Note: the PDK is modified. The flow below ran on ASAP7 with modified .lib files, in which the cells' delays, pin capacitances and power were randomly rescaled. The results are therefore not those of the original ASAP7. The other PDK files (.lef, .gds, wire RC) are unchanged.

### src/rtl/dmem_access_ctrl.sv
// dmem_access_ctrl: round-robin two-port controller with sub-word load/store over a word RAM
module dmem_access_ctrl #(
  parameter int DEPTH_LOG2 = 6,
  parameter int ADDR_W = 32
) (
  input  logic                  clk,
  input  logic                  reset_n,
  input  logic                  req0_valid,
  output logic                  req0_ready,
  input  logic                  req0_we,
  input  logic [ADDR_W-1:0]     req0_addr,
  input  logic [31:0]           req0_wdata,
  input  logic [1:0]            req0_size,
  input  logic                  req0_unsigned,
  output logic                  rsp0_valid,
  output logic [31:0]           rsp0_rdata,
  output logic                  rsp0_err,
  input  logic                  req1_valid,
  output logic                  req1_ready,
  input  logic                  req1_we,
  input  logic [ADDR_W-1:0]     req1_addr,
  input  logic [31:0]           req1_wdata,
  input  logic [1:0]            req1_size,
  input  logic                  req1_unsigned,
  output logic                  rsp1_valid,
  output logic [31:0]           rsp1_rdata,
  output logic                  rsp1_err,
  output logic [DEPTH_LOG2-1:0] mem_addr,
  output logic                  mem_we,
  output logic [31:0]           mem_wdata,
  input  logic [31:0]           mem_rdata
);
  localparam logic [1:0] IDLE = 2'd0, ACCESS = 2'd1, MERGE = 2'd2, RESP = 2'd3;
  logic [1:0] state, state_nx, q_size, s_size;
  logic rr_last, q_we, q_uns, q_port, q_err;
  logic any_valid, gnt, idle, rsp_on, s_we, s_uns, s_err;
  logic [DEPTH_LOG2+1:0] q_addr;
  logic [ADDR_W-1:0] s_addr;
  logic [31:0] q_wdata, old_word, rdata_q, s_wdata, lane_sh, load_val, lane_mask, merged;
  logic [4:0] shamt;
  // Grant selection, request mux, lane extraction/merge and output decode
  always_comb begin
    any_valid = req0_valid | req1_valid;
    gnt = (req0_valid & req1_valid) ? ~rr_last : req1_valid;
    idle = reset_n & (state == IDLE);
    req0_ready = idle & any_valid & ~gnt;
    req1_ready = idle & any_valid & gnt;
    s_we = gnt ? req1_we : req0_we;
    s_addr = gnt ? req1_addr : req0_addr;
    s_wdata = gnt ? req1_wdata : req0_wdata;
    s_size = gnt ? req1_size : req0_size;
    s_uns = gnt ? req1_unsigned : req0_unsigned;
    s_err = (s_size == 2'b11) | (s_size == 2'b01 & s_addr[0]) | (s_size == 2'b10 & |s_addr[1:0]) | (|s_addr[ADDR_W-1:DEPTH_LOG2+2]);
    shamt = {q_addr[1:0], 3'b000};
    lane_sh = mem_rdata >> shamt;
    load_val = q_size == 2'b00 ? {{24{~q_uns & lane_sh[7]}}, lane_sh[7:0]} : q_size == 2'b01 ? {{16{~q_uns & lane_sh[15]}}, lane_sh[15:0]} : lane_sh;
    lane_mask = (q_size == 2'b00 ? 32'h0000_00FF : 32'h0000_FFFF) << shamt;
    merged = (old_word & ~lane_mask) | ((q_wdata << shamt) & lane_mask);
    state_nx = state == IDLE ? (any_valid ? (s_err ? RESP : ACCESS) : IDLE) : state == ACCESS ? ((q_we & q_size != 2'b10) ? MERGE : RESP) : state == MERGE ? RESP : IDLE;
    rsp_on = reset_n & (state == RESP);
    rsp0_valid = rsp_on & ~q_port;
    rsp1_valid = rsp_on & q_port;
    rsp0_rdata = rsp0_valid ? rdata_q : '0;
    rsp1_rdata = rsp1_valid ? rdata_q : '0;
    rsp0_err = rsp0_valid & q_err;
    rsp1_err = rsp1_valid & q_err;
    mem_we = reset_n & ((state == ACCESS & q_we & q_size == 2'b10) | state == MERGE);
    mem_addr = (reset_n & (state == ACCESS | state == MERGE)) ? q_addr[DEPTH_LOG2+1:2] : '0;
    mem_wdata = !mem_we ? '0 : state == MERGE ? merged : q_wdata;
  end
  // State, round-robin pointer and latched request/response data
  always_ff @(posedge clk) begin
    if (!reset_n) begin
      state <= IDLE;
      rr_last <= 1'b1;
      q_we <= 1'b0;
      q_uns <= 1'b0;
      q_port <= 1'b0;
      q_err <= 1'b0;
      q_addr <= '0;
      q_wdata <= '0;
      q_size <= '0;
      old_word <= '0;
      rdata_q <= '0;
    end else begin
      state <= state_nx;
      if (idle & any_valid) begin
        rr_last <= gnt;
        q_port <= gnt;
        q_we <= s_we;
        q_addr <= s_addr[DEPTH_LOG2+1:0];
        q_wdata <= s_wdata;
        q_size <= s_size;
        q_uns <= s_uns;
        q_err <= s_err;
        rdata_q <= '0;
      end
      if (state == ACCESS & ~q_we) rdata_q <= load_val;
      if (state == ACCESS) old_word <= mem_rdata;
    end
  end
endmodule

### config.mk
export PLATFORM = asap7
export DESIGN_NAME = dmem_access_ctrl
export DESIGN_NICKNAME = d
export VERILOG_FILES = /design/src/rtl/dmem_access_ctrl.sv
export SDC_FILE = /design/constraint.sdc
export NUM_CORES = 1
export LEC_CHECK = 0
export BC_NLDM_LIB_FILES = /design/modified/asap7sc7p5t_AO_RVT_FF_nldm_211120.lib /design/modified/asap7sc7p5t_INVBUF_RVT_FF_nldm_220122.lib /design/modified/asap7sc7p5t_OA_RVT_FF_nldm_211120.lib /design/modified/asap7sc7p5t_SIMPLE_RVT_FF_nldm_211120.lib /design/modified/asap7sc7p5t_SEQ_RVT_FF_nldm_220123.lib
export BUFFER_PORTS_ARGS = -buffer_cell BUFx3_ASAP7_75t_R
export CORE_ASPECT_RATIO = 1.4
export CORE_MARGIN = 1
export CORE_UTILIZATION = 53
export CORNER = BC
export DETAILED_ROUTE_END_ITERATION = 10
export GPL_ROUTABILITY_DRIVEN = 0
export PLACE_DENSITY = 0.87
export SYNTH_ARGS = -nofsm -noshare
export SYNTH_HDL_FRONTEND = slang
export SYNTH_SLANG_ARGS = --single-unit
### constraint.sdc
# times in ps, capacitances in fF
create_clock -name clk -period 380 [get_ports clk]
set_input_delay 38 -clock clk [delete_from_list [all_inputs] [get_ports clk]]
set_output_delay 38 -clock clk [all_outputs]
set_load 5 [all_outputs]
### asap7_excerpts/config.mk
# Some lines of asap7/config.mk
# The design's config.mk overrides what is set with ?=.
export DONT_USE_CELLS          = *x1p*_ASAP7* *xp*_ASAP7*
export DONT_USE_CELLS          += SDF* ICG*
export PLACE_DENSITY ?= 0.60
export MIN_ROUTING_LAYER       ?= M2
export MIN_CLK_ROUTING_LAYER   ?= M4
export MAX_ROUTING_LAYER       ?= M7
### asap7_excerpts/tech.lef
# Some lines of asap7/lef/asap7_tech_1x_201209.lef
LAYER M1
  TYPE ROUTING ;
  DIRECTION VERTICAL ;
  PITCH 0.036 ;
  WIDTH 0.018 ;
END M1
LAYER M2
  TYPE ROUTING ;
  DIRECTION HORIZONTAL ;
  WIDTH 0.018 ;
  PITCH 0.045 0.036 ;
END M2
LAYER M3
  TYPE ROUTING ;
  DIRECTION VERTICAL ;
  PITCH 0.036 ;
  WIDTH 0.018 ;
END M3
LAYER M4
  TYPE ROUTING ;
  DIRECTION HORIZONTAL ;
  PITCH 0.048 ;
  WIDTH 0.024 ;
END M4
LAYER M5
  TYPE ROUTING ;
  DIRECTION VERTICAL ;
  PITCH 0.048 ;
  WIDTH 0.024 ;
END M5
LAYER M6
  TYPE ROUTING ;
  DIRECTION HORIZONTAL ;
  PITCH 0.064 ;
  WIDTH 0.032 ;
END M6
LAYER M7
  TYPE ROUTING ;
  DIRECTION VERTICAL ;
  PITCH 0.064 ;
  WIDTH 0.032 ;
  TYPE ROUTING ;
  DIRECTION VERTICAL ;
END M7
# Some lines of asap7/lef/asap7sc7p5t_28_R_1x_220121a.lef
SITE asap7sc7p5t
  CLASS CORE ;
  SIZE 0.054 BY 0.270 ;
END asap7sc7p5t
### asap7_excerpts/setRC.tcl
# Some lines of asap7/setRC.tcl
# kohm/um and fF/um, for estimates until the routed wires are extracted.
set_layer_rc -layer M2 -resistance 4.62311E-02 -capacitance 1.84542E-01
set_layer_rc -layer M3 -resistance 3.63251E-02 -capacitance 1.53955E-01
set_layer_rc -layer M4 -resistance 2.03083E-02 -capacitance 1.89434E-01
set_layer_rc -layer M5 -resistance 1.93005E-02 -capacitance 1.71593E-01
set_layer_rc -layer M6 -resistance 1.18619E-02 -capacitance 1.76146E-01
set_layer_rc -layer M7 -resistance 1.25311E-02 -capacitance 1.47030E-01
set_wire_rc -signal -resistance 3.23151E-02 -capacitance 1.73323E-01
set_wire_rc -clock -resistance 5.13971E-02 -capacitance 1.44549E-01
### asap7_excerpts/modified/cells.lib
/* modified .lib (not the original values) */
/* Excerpt of the modified library that the flow read. It holds, for a selection of cell families,
   the type with the most instances after synthesis of the first run. It also covers part of the
   worst setup path after synthesis of the first run. Some of that path's arcs have their delay
   table, with only the index points near the path's slews and loads. The other tables are samples,
   cut to their first index points. All files have the units and conditions of the first. Other
   cells, attributes and tables are omitted. */
/* /design/modified/asap7sc7p5t_AO_RVT_FF_nldm_211120.lib (modified) */
library (asap7sc7p5t_AO_RVT_FF_nldm_211120) {
  delay_model : table_lookup;
  capacitive_load_unit (1,ff);
  leakage_power_unit : "1pW";
  time_unit : "1ps";
  voltage_unit : "1V";
  nom_voltage : 0.77;
  lu_table_template (delay_template_7x7_x1) {
    variable_1 : input_net_transition;
    variable_2 : total_output_net_capacitance;
  }
  cell (AO21x1_ASAP7_75t_R) {
    area : 0.08748;
    leakage_power () {
      value : 31.1657;
    }
    pin (Y) {
      direction : output;
      function : "(A1 * A2) + (B)";
      max_capacitance : 46.08;
      timing () {
        related_pin : "A1";
        timing_sense : positive_unate;
        timing_type : combinational;
        cell_rise (delay_template_7x7_x1) {
          index_1 ("5, 10, 20");
          index_2 ("0.72, 1.44");
          values ( \
            "13.7822, 16.3247", \
            "14.7635, 17.3102", \
            "16.3883, 18.9815" \
          );
        }
      }
    }
    pin (A1) {
      direction : input;
      capacitance : 0.465006;
    }
    pin (A2) {
      direction : input;
      capacitance : 0.47563;
    }
    pin (B) {
      direction : input;
      capacitance : 0.475847;
    }
  }
}
/* /design/modified/asap7sc7p5t_INVBUF_RVT_FF_nldm_220122.lib (modified) */
library (asap7sc7p5t_INVBUF_RVT_FF_nldm_211120) {
  lu_table_template (delay_template_7x7_x1) {
    variable_1 : input_net_transition;
    variable_2 : total_output_net_capacitance;
  }
  power_lut_template (power_template_7x7_x1) {
    variable_1 : input_transition_time;
    variable_2 : total_output_net_capacitance;
  }
  cell (BUFx2_ASAP7_75t_R) {
    area : 0.0729;
    leakage_power () {
      value : 32.1821;
    }
    pin (Y) {
      direction : output;
      function : "A";
      max_capacitance : 92.16;
      internal_power () {
        related_pin : "A";
        rise_power (power_template_7x7_x1) {
          index_1 ("5, 10, 20");
          index_2 ("1.44, 2.88, 5.76");
          values ( \
            "0.446108, 0.466466, 0.488074", \
            "0.432755, 0.450482, 0.471052", \
            "0.421417, 0.433802, 0.444821" \
          );
        }
      }
    }
    pin (A) {
      direction : input;
      capacitance : 0.657828;
    }
  }
  cell (BUFx3_ASAP7_75t_R) {
    area : 0.08748;
    pin (Y) {
      direction : output;
      function : "A";
      max_capacitance : 92.16;
      timing () {
        related_pin : "A";
        timing_sense : positive_unate;
        timing_type : combinational;
        cell_rise (delay_template_7x7_x1) {
          index_1 ("5, 10, 20, 40");
          index_2 ("2.88, 5.76");
          values ( \
            "24.2854, 29.5884", \
            "27.043, 32.3259", \
            "32.0159, 37.3218", \
            "38.6652, 44.0307" \
          );
        }
      }
    }
    pin (A) {
      direction : input;
      capacitance : 0.790605;
    }
  }
  cell (INVx1_ASAP7_75t_R) {
    area : 0.04374;
    leakage_power () {
      value : 11.0895;
    }
    pin (Y) {
      direction : output;
      function : "!A";
      max_capacitance : 46.08;
      timing () {
        related_pin : "A";
        timing_sense : negative_unate;
        timing_type : combinational;
        cell_rise (delay_template_7x7_x1) {
          index_1 ("20, 40");
          index_2 ("0.72, 1.44, 2.88");
          values ( \
            "13.985, 18.6029, 25.8796", \
            "18.648, 24.7718, 34.5195" \
          );
        }
      }
    }
    pin (A) {
      direction : input;
      capacitance : 0.615344;
    }
  }
}
/* /design/modified/asap7sc7p5t_OA_RVT_FF_nldm_211120.lib (modified) */
library (asap7sc7p5t_OA_RVT_FF_nldm_211120) {
  lu_table_template (delay_template_7x7_x1) {
    variable_1 : input_net_transition;
    variable_2 : total_output_net_capacitance;
  }
  power_lut_template (power_template_7x7_x1) {
    variable_1 : input_transition_time;
    variable_2 : total_output_net_capacitance;
  }
  cell (OA211x2_ASAP7_75t_R) {
    area : 0.11664;
    leakage_power () {
      value : 64.8233;
    }
    pin (Y) {
      direction : output;
      function : "(A1 * B * C) + (A2 * B * C)";
      max_capacitance : 92.16;
      timing () {
        related_pin : "A2";
        timing_sense : positive_unate;
        timing_type : combinational;
        cell_rise (delay_template_7x7_x1) {
          index_1 ("5, 10");
          index_2 ("1.44, 2.88, 5.76");
          values ( \
            "18.9111, 21.8162, 26.5838", \
            "20.1129, 22.9737, 27.7527" \
          );
        }
      }
      internal_power () {
        related_pin : "C";
        when : "(!A1 * A2 * B)";
        rise_power (power_template_7x7_x1) {
          index_1 ("5, 10");
          index_2 ("1.44, 2.88, 5.76");
          values ( \
            "0.353132, 0.362363, 0.376572", \
            "0.349857, 0.358776, 0.373107" \
          );
        }
      }
    }
    pin (A1) {
      direction : input;
      capacitance : 0.438344;
    }
    pin (A2) {
      direction : input;
      capacitance : 0.462039;
    }
    pin (B) {
      direction : input;
      capacitance : 0.353984;
    }
    pin (C) {
      direction : input;
      capacitance : 0.362281;
    }
  }
}
/* /design/modified/asap7sc7p5t_SIMPLE_RVT_FF_nldm_211120.lib (modified) */
library (asap7sc7p5t_SIMPLE_RVT_FF_nldm_250407) {
  lu_table_template (delay_template_7x7) {
    variable_1 : input_net_transition;
    variable_2 : total_output_net_capacitance;
  }
  cell (AND2x2_ASAP7_75t_R) {
    area : 0.08748;
    cell_leakage_power : 37.4697;
    leakage_power () {
      value : 37.4697;
    }
    pin (Y) {
      direction : output;
      function : "(A * B)";
      max_capacitance : 92.16;
      timing () {
        related_pin : "A";
        timing_sense : positive_unate;
        timing_type : combinational;
        cell_rise (delay_template_7x7) {
          index_1 ("5, 10, 20");
          index_2 ("1.44, 2.88");
          values ( \
            "25.5081, 29.8758", \
            "27.2106, 31.5742", \
            "30.2492, 34.6359" \
          );
        }
      }
    }
    pin (A) {
      direction : input;
      capacitance : 0.571182;
    }
    pin (B) {
      direction : input;
      capacitance : 0.582781;
    }
  }
  cell (NAND2x1_ASAP7_75t_R) {
    area : 0.08748;
    cell_leakage_power : 51.116;
    leakage_power () {
      value : 51.116;
    }
    pin (Y) {
      direction : output;
      function : "(!A) + (!B)";
      max_capacitance : 46.08;
      timing () {
        related_pin : "B";
        timing_sense : negative_unate;
        timing_type : combinational;
        cell_rise (delay_template_7x7) {
          index_1 ("10, 20");
          index_2 ("0.72, 1.44");
          values ( \
            "9.13053, 11.6022", \
            "11.7541, 15.0228" \
          );
        }
      }
    }
    pin (A) {
      direction : input;
      capacitance : 1.0574;
    }
    pin (B) {
      direction : input;
      capacitance : 1.05894;
    }
  }
  cell (NOR2x1_ASAP7_75t_R) {
    area : 0.08748;
    cell_leakage_power : 24.3126;
    leakage_power () {
      value : 24.3126;
    }
    pin (Y) {
      direction : output;
      function : "(!A * !B)";
      max_capacitance : 46.08;
      timing () {
        related_pin : "A";
        timing_sense : negative_unate;
        timing_type : combinational;
        cell_rise (delay_template_7x7) {
          index_1 ("5, 10");
          index_2 ("0.72, 1.44, 2.88");
          values ( \
            "8.51189, 10.8817, 15.5169", \
            "10.0408, 12.4863, 17.1446" \
          );
        }
      }
    }
    pin (A) {
      direction : input;
      capacitance : 1.07855;
    }
    pin (B) {
      direction : input;
      capacitance : 1.09315;
    }
  }
  cell (OR3x1_ASAP7_75t_R) {
    area : 0.08748;
    cell_leakage_power : 28.3946;
    leakage_power () {
      value : 28.3946;
    }
    pin (Y) {
      direction : output;
      function : "(A) + (B) + (C)";
      max_capacitance : 46.08;
      timing () {
        related_pin : "A";
        timing_sense : positive_unate;
        timing_type : combinational;
        cell_rise (delay_template_7x7) {
          index_1 ("5, 10");
          index_2 ("0.72, 1.44");
          values ( \
            "11.3835, 13.7554", \
            "12.9871, 15.362" \
          );
        }
      }
    }
    pin (A) {
      direction : input;
      capacitance : 0.529493;
    }
    pin (B) {
      direction : input;
      capacitance : 0.496681;
    }
    pin (C) {
      direction : input;
      capacitance : 0.523477;
    }
  }
}
/* /design/modified/asap7sc7p5t_SEQ_RVT_FF_nldm_220123.lib (modified) */
library (asap7sc7p5t_SEQ_RVT_FF_nldm_220123) {
  lu_table_template (delay_template_7x7) {
    variable_1 : input_net_transition;
    variable_2 : total_output_net_capacitance;
  }
  power_lut_template (passive_power_template_7x1) {
    variable_1 : input_transition_time;
  }
  cell (DFFHQNx1_ASAP7_75t_R) {
    area : 0.2916;
    leakage_power () {
      value : 85.8979;
    }
    pin (QN) {
      direction : output;
      function : "IQN";
      max_capacitance : 46.08;
      timing () {
        related_pin : "CLK";
        timing_sense : non_unate;
        timing_type : rising_edge;
        cell_fall (delay_template_7x7) {
          index_1 ("5, 10, 20");
          index_2 ("1.44, 2.88, 5.76");
          values ( \
            "38.2942, 44.4751, 53.9553", \
            "39.9293, 46.1117, 55.5908", \
            "42.8354, 49.0112, 58.4935" \
          );
        }
      }
    }
    pin (CLK) {
      direction : input;
      capacitance : 0.579431;
      internal_power () {
        when : "(!D * !QN)";
        fall_power (passive_power_template_7x1) {
          index_1 ("5, 10, 20");
          values ( \
            "0.94162, 0.934019, 0.927255" \
          );
        }
      }
    }
    pin (D) {
      direction : input;
      capacitance : 0.689698;
    }
    ff (IQN,IQNN) {
      clocked_on : "CLK";
      next_state : "!D";
    }
  }
}
# results with the modified .lib
; ---- Cells and area after synthesis of the first run, for the excerpt's cell types
[synth_cell_usage]
columns = cell, n, area_um2
row1 = BUFx2, 175, 12.758
row2 = OA211x2, 128, 14.930
row3 = NAND2x1, 125, 10.935
row4 = DFFHQNx1, 113, 32.951
row5 = AND2x2, 82, 7.173
row6 = AO21x1, 65, 5.686
row7 = INVx1, 56, 2.449
row8 = BUFx3, 35, 3.062
row9 = NOR2x1, 34, 2.974
row10 = OR3x1, 15, 1.312
row11 = types not in the excerpt (17), 192, 21.083
row12 = total, 1020, 115.313

; ---- Cell delays on the worst setup path before layout of the first run
; OpenSTA, ideal clock, no wires.
[synth_path_start]
path_type = reg2out
launch_clk_at_ps = 0.0
[synth_arcs]
columns = cell, arc, edge_in_out, input_transition_ps, fanout, output_load_fF, arc_delay_ps, t_out_ps
row1 = DFFHQNx1, CLK -> QN, rise -> fall, 0.0, 9, 5.41, 51.2, 51.2
row2 = INVx1, A -> Y, fall -> rise, 39.1, 4, 2.43, 31.1, 82.3
row3 = BUFx3, A -> Y, rise -> rise, 38.5, 10, 5.34, 42.7, 125.0
row4 = OAI21x1, B -> Y, rise -> fall, 26.7, 7, 7.87, 27.3, 152.4
row5 = BUFx6f, A -> Y, fall -> fall, 41.7, 10, 6.12, 42.2, 194.6
row6 = NAND2x1, B -> Y, fall -> rise, 18.1, 1, 0.52, 10.4, 204.9
row7 = OA21x2, B -> Y, rise -> rise, 14.2, 1, 0.46, 16.2, 221.1
row8 = OA211x2, A2 -> Y, rise -> rise, 6.1, 1, 0.79, 17.9, 238.9
row9 = BUFx3, A -> Y, rise -> rise, 8.8, 1, 5.00, 30.3, 269.2
[synth_path_end]
t_arrival_ps = 269.2
required_time_ps = 342.0
path_slack_ps = 72.8

# results with the modified .lib
==> results of run 1 <==
routing by layer:
layer | global-route usage, % | vias up | share of wire (%)
M6 | 0 | 0 | 0
M2 | 27.4 | 5766 | 29
M5 | 7.55 | 0 | 8.8
M3 | 31.4 | 1094 | 50
M4 | 4.73 | 276 | 12
M7 | 0 | - | 0
M1 | - | 4244 | -
registers in the layout, summed over array words and instances (netlist names):
name and flops:
state 2, q_size 2, q_addr 8, old_word 32, rdata_q 32, rr_last 1, q_we 1, q_uns 1
q_wdata 32, q_port 1, q_err 1
critical path, delay by kind of cell, from the launching register on:
kind | cells | cell delay [ps]
flops | 1 | 51
simple gates | 3 | 95
buf+inv | 3 | 100
final cells by class:
cell class / count / area share [%]
clock buffer: 17 / 2.10
clock inverter: 14 / 0.681
inverter: 58 / 1.73
multi-input combinational: 646 / 40.9
sequential: 113 / 20.6
tap: 128 / 2.32
timing repair buffer: 585 / 31.7
layout by cell type (no fill, tap or decap), types with 16 or more instances in the layout:
master    netlist  final
AND3x1         59     58
BUFx6f          3     43
AO221x1        16     16
NAND2x1       125    116
AO22x1         21     21
BUFx2         175    273
BUFx3          35    260
AND2x2         82     82
INVx1          56     52
DFFHQNx1      113    108
NOR2x1         34     31
AO32x1         16     16
OA211x2       128    128
AO21x1         65     64
BUFx10          0     16
OA21x2         32     33
kinds of logic (layout without fill, tap and decap cells):
kind of cell | count (synthesis) | count (layout) | synth area share (%)
simple gates | 334 | 339 | 25.8
compound gates | 302 | 307 | 29.3
flops | 113 | 113 | 28.6
buf+inv | 271 | 674 | 16.3
final timing paths:
path	slack (ps)	depth (start not counted)	start	endpoint
setup / recovery	-39	6	state[1]	rsp1_rdata[15]
hold / removal	5	5	req0_we	q_we
setup reg to reg	34	9	state[1]	q_wdata[13]
hold reg to reg	43	1	rr_last	rr_last
power by group:
part           internal (uW)  switching [uW]
sequential               889             133
clock                    548             223
combinational           1220             644
total                   2650            1000
what timing repair did:
item | in CTS | in global routing
endpoints found under the setup margin | 101 | 103
hold buffers | 256 | 16
gates cloned | 13 | 4
resized for setup | 63 | 66
hold endpoints to repair | 112 | 8
setup buffers | 5 | 8
pin swaps | 7 | 5
through the flow:
stage	setup TNS, ps	util, %
after floorplan	0	-
after global placement	0	60.0
after detailed placement	0	60.0
after CTS	-2591	72.6
after global routing	-4042	74.9
final	-2982	74.9
==> reports/metrics.yaml, run 1 <==
fp.dieW_um: 14.5
syn-mean-instance-area_sq_um: 0.113
crit_required_ps: 342
dp.cells: 1228
wl_m4_um: 430
rsz0062_at_grt: "true"
portBuffers: 280
hold_ws_ps: 5.39
ys_types: 27
stdcell_count: 1561
layout-drive-gt1-share_pct: 62.5
slowest_stage: "DFFHQNx1"
area_growth_pct: 39.3
cts_root_buf: "BUFx4"
grt_pass1_vias: 10200
routedLengthm2_um: 1060
cts_tree: "done"
firstDrtPassIters: 6
overflow: 0
clkTransAtPathRegs_ps: 23
place.detailed.hpwl_um: 2270
p_total_uw: 3650
critPathLaunchType: "flop"
setup_viol: 108
place_area_sq_um: 129
path_class: "reg -> out"
multi_input_area_sq_um: 65.7
cts_sinks: 113
antenna_left: 0
clock_skew_ps: 6.98
start_util_pct: 53.7
slowest_delay_ps: 51
slew_headroom_pct: 51.0
crit_fanout: 13
status: "complete, but fails checks"
wl_per_cell_um: 2.35
synth_nets: 1192
synth_most_common_cell: "BUFx2"
syn_area_sq_um: 115
diodes: 0
cap_violations: 0
end_kind: "primary output"
vias: 11400
ir_worst_vdd_mv: 7.03
yosys-top-cells-area: "DFFHQNx1 29%, OA211x2 13%, BUFx2 11%, NAND2x1 9.5%, AND2x2 6.2%"
core-area_sq_um: 215
timing.final.crit_share_pct: 110
worstPathArrival_ps: 381
synth_warnings: 1
synthFlopType: "DFFHQNx1"
synth_top_area_share_pct: 28.6
synthTopCellsByCount: "175 x BUFx2, 128 x OA211x2, 125 x NAND2x1, 113 x DFFHQNx1, 82 x AND2x2"
synth_top_area_cell: "DFFHQNx1"
clock_latency_ps: 126
routed_wl_um: 3660
fill_cells: 891
cts_buffers: 17
io_pins: 281
htree_levels: 4
max_freq_mhz: 2390
yosysSeqAreaShare_pct: 28.6
hold_violations: 0
first_iter_violations: 222
netlist_instances: 1020
cp_cell_sequence: "INVx3 > AND3x4 > BUFx6f > NAND2x2 > NOR2x1 > BUFx3"
grt_max_degree: 65
route.detailed.drc: 0
die_y_um: 19.5
setup_slack_ps: -38.9
p_per_area_nw_per_um2: 22700
dr_wl_m3_um: 1850
grt_pass1_wl_um: 5240
p_leak_uw: 0.0526
tightest_slew_ps: 157
post-place-ws_ps: 31.1
fp-row-count: 64
postSynth.asyncResetShare_pct: 0
nNetsFinal: 1593
layout_min_cycle_time_ps: 419
drv_slew: 0
clock_tree.buffer_depth: 2
fp.dieArea_sq_um: 281
min_path_type: "in -> reg"
vias_per_cell: 7.29
violations: "setup timing"
fin_area_sq_um: 161
ys_seq_elements: 113
register_area_sq_um: 33.0
grt_usage_pct: 14.6
No activity file was read; power rests on OpenSTA's default activity.
==> run 2: changes to the inputs <==
--- a/config.mk
+++ b/config.mk
@@ -5,15 +5,16 @@
 export SDC_FILE = /design/constraint.sdc
 export NUM_CORES = 1
 export LEC_CHECK = 0
+export ABC_AREA = 1
 export BC_NLDM_LIB_FILES = /design/modified/asap7sc7p5t_AO_RVT_FF_nldm_211120.lib /design/modified/asap7sc7p5t_INVBUF_RVT_FF_nldm_220122.lib /design/modified/asap7sc7p5t_OA_RVT_FF_nldm_211120.lib /design/modified/asap7sc7p5t_SIMPLE_RVT_FF_nldm_211120.lib /design/modified/asap7sc7p5t_SEQ_RVT_FF_nldm_220123.lib
 export BUFFER_PORTS_ARGS = -buffer_cell BUFx3_ASAP7_75t_R
 export CORE_ASPECT_RATIO = 1.4
 export CORE_MARGIN = 1
-export CORE_UTILIZATION = 53
+export CORE_UTILIZATION = 49
 export CORNER = BC
 export DETAILED_ROUTE_END_ITERATION = 10
 export GPL_ROUTABILITY_DRIVEN = 0
-export PLACE_DENSITY = 0.87
+export PLACE_DENSITY = 0.85
 export SYNTH_ARGS = -nofsm -noshare
 export SYNTH_HDL_FRONTEND = slang
 export SYNTH_SLANG_ARGS = --single-unit
==> constraint.sdc (replaced) <==
# times in ps, capacitances in fF
create_clock -name clk -period 357 [get_ports clk]
set_input_delay 35.7 -clock clk [delete_from_list [all_inputs] [get_ports clk]]
set_output_delay 35.7 -clock clk [all_outputs]
set_load 5 [all_outputs]
# results with the modified .lib
==> reports/metrics.yaml, run 2 <==
status: "complete, but fails checks"
violations: "setup timing"
synthTopCellsByCount: "150 x NAND2x1, 130 x NOR2x1, 118 x AOI21x1, 113 x DFFHQNx1, 108 x AO21x1"
diodes: 0
synth_top_area_cell: "DFFHQNx1"
slew_headroom_pct: 35.0
cts_buffers: 17
postSynth.asyncResetShare_pct: 0
fp.dieArea_sq_um: 313
min_path_type: "in -> reg"
syn_area_sq_um: 120
wl_m4_um: 613
final_common_cell: "BUFx2"
vias: 13200
slowest_delay_ps: 64
synth_most_common_cell: "NAND2x1"
layout_min_cycle_time_ps: 435
tightest_slew_ps: 208
synth_warnings: 1
overflow: 0
stdcell_count: 1830
die_y_um: 20.5
path_class: "reg -> out"
place.detailed.hpwl_um: 2440
slowest_stage: "DFFHQNx2"
htree_levels: 4
antenna_left: 0
synth_nets: 1217
cts_root_buf: "BUFx4"
r2r_cells: 12
hold_violations: 0
p_per_area_nw_per_um2: 21300
cts_sinks: 113
clock_latency_ps: 130
synth_top_area_share_pct: 27.4
wl_per_cell_um: 2.59
fill_cells: 779
setup_viol: 138
reg_top3: "old_word (32), q_wdata (32), rdata_q (32)"
multi_input_area_sq_um: 76.7
dr_wl_m3_um: 2470
ys_types: 31
clock_tree.buffer_depth: 2
end_kind: "primary output"
routed_wl_um: 4740
rrSetupSlack_ps: -24
io_pins: 281
p_leak_uw: 0.0605
p_total_uw: 4090
hold_path_depth: 6
crit_fanout: 8
timing.final.crit_share_pct: 122
hold_ws_ps: 2.52
grt_max_degree: 51
post-place-ws_ps: 32.7
clkTransAtPathRegs_ps: 27
yosys-top-cells-area: "DFFHQNx1 27%, AOI21x1 11%, NAND2x1 11%, NOR2x1 9.5%, AO21x1 7.9%"
portBuffers: 280
ys_seq_elements: 113
crit_required_ps: 321
drv_slew: 0
area_growth_pct: 60.1
firstDrtPassIters: 4
syn-mean-instance-area_sq_um: 0.115
max_freq_mhz: 2300
worstPathArrival_ps: 399
cap_violations: 0
rsz0062_at_grt: "true"
cts_tree: "done"
core-area_sq_um: 242
yosysSeqAreaShare_pct: 27.4
grt_pass1_vias: 11500
route.detailed.drc: 0
setup_slack_ps: -77.9
cp_cell_sequence: "BUFx3 > BUFx6f > NAND2x1 > AO21x2 > NOR2x2 > INVx4 > NOR2x2 > BUFx6f"
netlist_instances: 1045
fp.dieW_um: 15.2
fp-row-count: 68
vias_per_cell: 7.20
grt_usage_pct: 15.1
layout-drive-gt1-share_pct: 56.7
dp.cells: 1381
synthFlopType: "DFFHQNx1"
nNetsFinal: 1853
grt_pass1_wl_um: 6020
routedLengthm2_um: 1240
critPathLaunchType: "flop"
ir_worst_vdd_mv: 7.57
layout_common_cells: "385 x BUFx2, 218 x BUFx3, 149 x NAND2x1"
register_area_sq_um: 33.0
start_util_pct: 49.7
first_iter_violations: 251
clock_skew_ps: 8.86
-- run 2: changes by cell type after synthesis, sizes merged, moves of 16 or more --
cell / before / now
AND2: 83 / 8
AND3: 61 / 3
AO21: 65 / 110
AO22: 21 / 3
AO221: 16 / 0
AOI21: 12 / 118
AOI22: 0 / 40
BUF: 213 / 110
INV: 58 / 117
NAND2: 126 / 152
NOR2: 34 / 136
OA211: 128 / 39
OAI21: 11 / 31
-- run 2: area by class of cell --
cell class,instances,area share [%]
multi-input combinational,706,39.9
clock buffer,17,1.75
timing repair buffer,725,34.9
tap,136,2.06
inverter,117,3.05
clock inverter,15,1.17
sequential,113,17.2
timing repair inverter,1,0.0606
-- run 2: through the flow --
step	setup TNS (ps)	cell area (sq um)	utilization [%]
global placement	0	142	58.8
CTS	-5104	181	74.8
floorplan	0	120	-
global route	-7678	192	79.5
detailed placement	0	143	58.9
finish	-6673	192	79.5
-- run 2: report_power, final --
part	switching (uW)	total, uW	internal [uW]
Combinational	870	2140	1270
Sequential	159	1070	909
Clock	280	884	604
Total	1310	4090	2790
-- run 2: critical path, delay by kind of cell (launching register included) --
family | cells | cell delay, ps
buffers and inverters | 4 | 129
DFF | 1 | 64
and+or+nand+nor | 3 | 49
AOI/OAI and AO/OA | 1 | 21
-- run 2: what timing repair did --
action | 4_1_cts | 5_1_grt
setup buffers | 11 | 11
gates resized for setup | 202 | 59
setup endpoints to repair | 107 | 134
hold buffers | 288 | 97
endpoints found under the hold margin | 112 | 41
pin swaps | 10 | 2
cloned | 10 | 0
-- run 2: cells by family after synthesis --
| logic type | share of synthesized area [%] |
|---|---|
| flops | 27.4 |
| buf+inv | 12.5 |
| simple gates | 23.8 |
| compound gates | 36.3 |
-- run 2: metal layers --
metal  track usage [%]  share of wire (%)  vias up
M7                   0              0.042        -
M5                8.13                8.8        8
M6                   0              0.042        2
M3                33.1                 52     1458
M1                   -                  -     4686
M4                4.99                 13      381
M2                27.2                 26     6642
-- run 2: final timing paths --
| kind | from | endpoint |
|---|---|---|
| setup / recovery | state[0] | req1_ready |
| setup reg to reg | state[0] | q_wdata[24] |
| hold reg to reg | rr_last | rr_last |
| hold / removal | req0_wdata[31] | q_wdata[31] |
==> run 3: changes to the inputs <==
--- a/config.mk
+++ b/config.mk
@@ -10,11 +10,11 @@
 export BUFFER_PORTS_ARGS = -buffer_cell BUFx3_ASAP7_75t_R
 export CORE_ASPECT_RATIO = 1.4
 export CORE_MARGIN = 1
-export CORE_UTILIZATION = 49
+export CORE_UTILIZATION = 54
 export CORNER = BC
 export DETAILED_ROUTE_END_ITERATION = 10
 export GPL_ROUTABILITY_DRIVEN = 0
-export PLACE_DENSITY = 0.85
+export PLACE_DENSITY = 0.88
 export SYNTH_ARGS = -nofsm -noshare
 export SYNTH_HDL_FRONTEND = slang
 export SYNTH_SLANG_ARGS = --single-unit
==> constraint.sdc (replaced) <==
# times in ps, capacitances in fF
create_clock -name clk -period 440 [get_ports clk]
set_input_delay 44 -clock clk [delete_from_list [all_inputs] [get_ports clk]]
set_output_delay 44 -clock clk [all_outputs]
set_load 5 [all_outputs]
# results with the modified .lib
==> reports/metrics.yaml, run 3 (synthesis gave the netlist of run 2 again) <==
status: "complete, but fails checks"
violations: "setup timing"
reg2reg_from: "state[1]"
rsz0062_at_grt: "true"
stdcell_count: 1779
grt_pass1_vias: 11300
fp-row-count: 65
layout_common_cells: "369 x BUFx2, 285 x BUFx3, 151 x NAND2x1"
area_growth_pct: 46.5
drv_slew: 0
diodes: 0
fp.dieW_um: 14.6
p_total_uw: 3170
slew_headroom_pct: 28.4
grt_usage_pct: 15.6
portBuffers: 280
fp.dieArea_sq_um: 287
vias_per_cell: 7.22
hold_start: "mem_rdata[24]"
grt_max_degree: 73
timing.final.crit_share_pct: 103
critPathLaunchType: "flop"
route.detailed.drc: 0
dp.cells: 1361
routed_wl_um: 4390
r2r_end: "q_wdata[3]"
final_common_cell: "BUFx2"
htree_levels: 4
place.detailed.hpwl_um: 2330
vias: 12800
clkTransAtPathRegs_ps: 24
hold_path_depth: 7
fill_cells: 797
ir_worst_vdd_mv: 5.94
reg_top3: "old_word (32), q_wdata (32), rdata_q (32)"
antenna_left: 0
firstDrtPassIters: 4
crit_required_ps: 396
end_kind: "primary output"
cts_buffers: 17
wl_per_cell_um: 2.47
layout_min_cycle_time_ps: 455
setup_viol: 24
clock_tree.buffer_depth: 2
layout-drive-gt1-share_pct: 50.9
nNetsFinal: 1808
r2r_cells: 9
start_util_pct: 54.4
grt_pass1_wl_um: 5710
path_class: "reg -> out"
crit_fanout: 9
die_y_um: 19.7
fin_area_sq_um: 176
place_area_sq_um: 141
p_leak_uw: 0.0534
slowest_stage: "DFFHQNx2"
cts_root_buf: "BUFx4"
clock_latency_ps: 134
min_path_type: "in -> reg"
clock_skew_ps: 12.1
worstPathArrival_ps: 411
rrSetupSlack_ps: 26
p_per_area_nw_per_um2: 18000
core-area_sq_um: 221
hold_path_end: "rdata_q[16]"
cap_violations: 0
cts_tree: "done"
hold_violations: 0
io_pins: 281
overflow: 0
cp_cell_sequence: "INVx8 > NOR2x2 > INVx8 > NOR2x2 > INVx6 > NOR2x1 > AO21x1 > AND2x2 > BUFx6f"
slowest_delay_ps: 66
tightest_slew_ps: 229
cts_sinks: 113
setup_slack_ps: -14.7
max_freq_mhz: 2200
first_iter_violations: 242
==> run 3: layout make-up <==
| class | instances | area [sq um] | share of cell area [%] |
|---|---|---|---|
| inverters | 117 | 5.85 | 3.32 |
| flip-flops and latches | 113 | 33.0 | 18.7 |
| repair inverters | 2 | 0.190 | 0.108 |
| clock inverters | 15 | 1.79 | 1.02 |
| multi-input cells | 707 | 72.4 | 41.1 |
| clock buffers | 17 | 3.37 | 1.91 |
| repair buffers | 678 | 55.7 | 31.6 |
| well taps | 130 | 3.79 | 2.15 |
==> run 3: worst max-delay path by stage <==
stage	end	startpoint	depth (start not counted)
after floorplan	rsp0_rdata[10]	state[1]	6
after global placement	rsp1_rdata[30]	reset_n	6
after detailed placement	rdata_q[15]	q_addr[0]	7
after CTS	mem_wdata[1]	state[0]	9
after global routing	mem_wdata[6]	state[0]	9
final	mem_wdata[4]	state[0]	9
==> run 3: what timing repair did <==
item                                   4_1_cts  5_1_grt
setup buffers                                5        7
setup endpoints to repair                  107       69
hold buffers                               281       88
resized for setup                           31       23
cloned                                       3        2
endpoints found under the hold margin      112       47
pin swaps                                    1        1
==> run 3: per-layer routing <==
metal	vias to the layer above	global-route usage [%]	wire (um)
M1	4597	-	-
M2	6416	28.7	1140
M3	1419	34.8	2270
M4	415	4.85	582
M5	0	7.32	394
M6	0	0	0
M7	-	0	0
==> run 3: critical path, delay by kind of cell (launching register included) <==
kind / cells / cell delay [ps]
AO/OA/AOI/OAI: 1 / 20
buffers and inverters: 4 / 94
flip-flops: 1 / 66
AND/OR/NAND/NOR: 4 / 90
==> run 3: metrics by stage <==
stage               utilization, %  TNS (ps)  hold slack [ps]  setup slack [ps]
floorplan                        -         0             39.5               135
global placement              63.7         0             40.4              65.7
detailed placement            63.8         0             41.8              61.1
CTS                           76.1     -19.3            -38.5             -3.05
global route                  79.7      -328             1.33             -23.8
finish                        79.7      -144             1.16             -14.7
==> run 3: power by group <==
group          total (uW)  leakage (uW)  switching, uW  internal (uW)
registers             844        0.0106            107            737
clock network         698       0.00154            214            484
logic                1630        0.0412            672            955
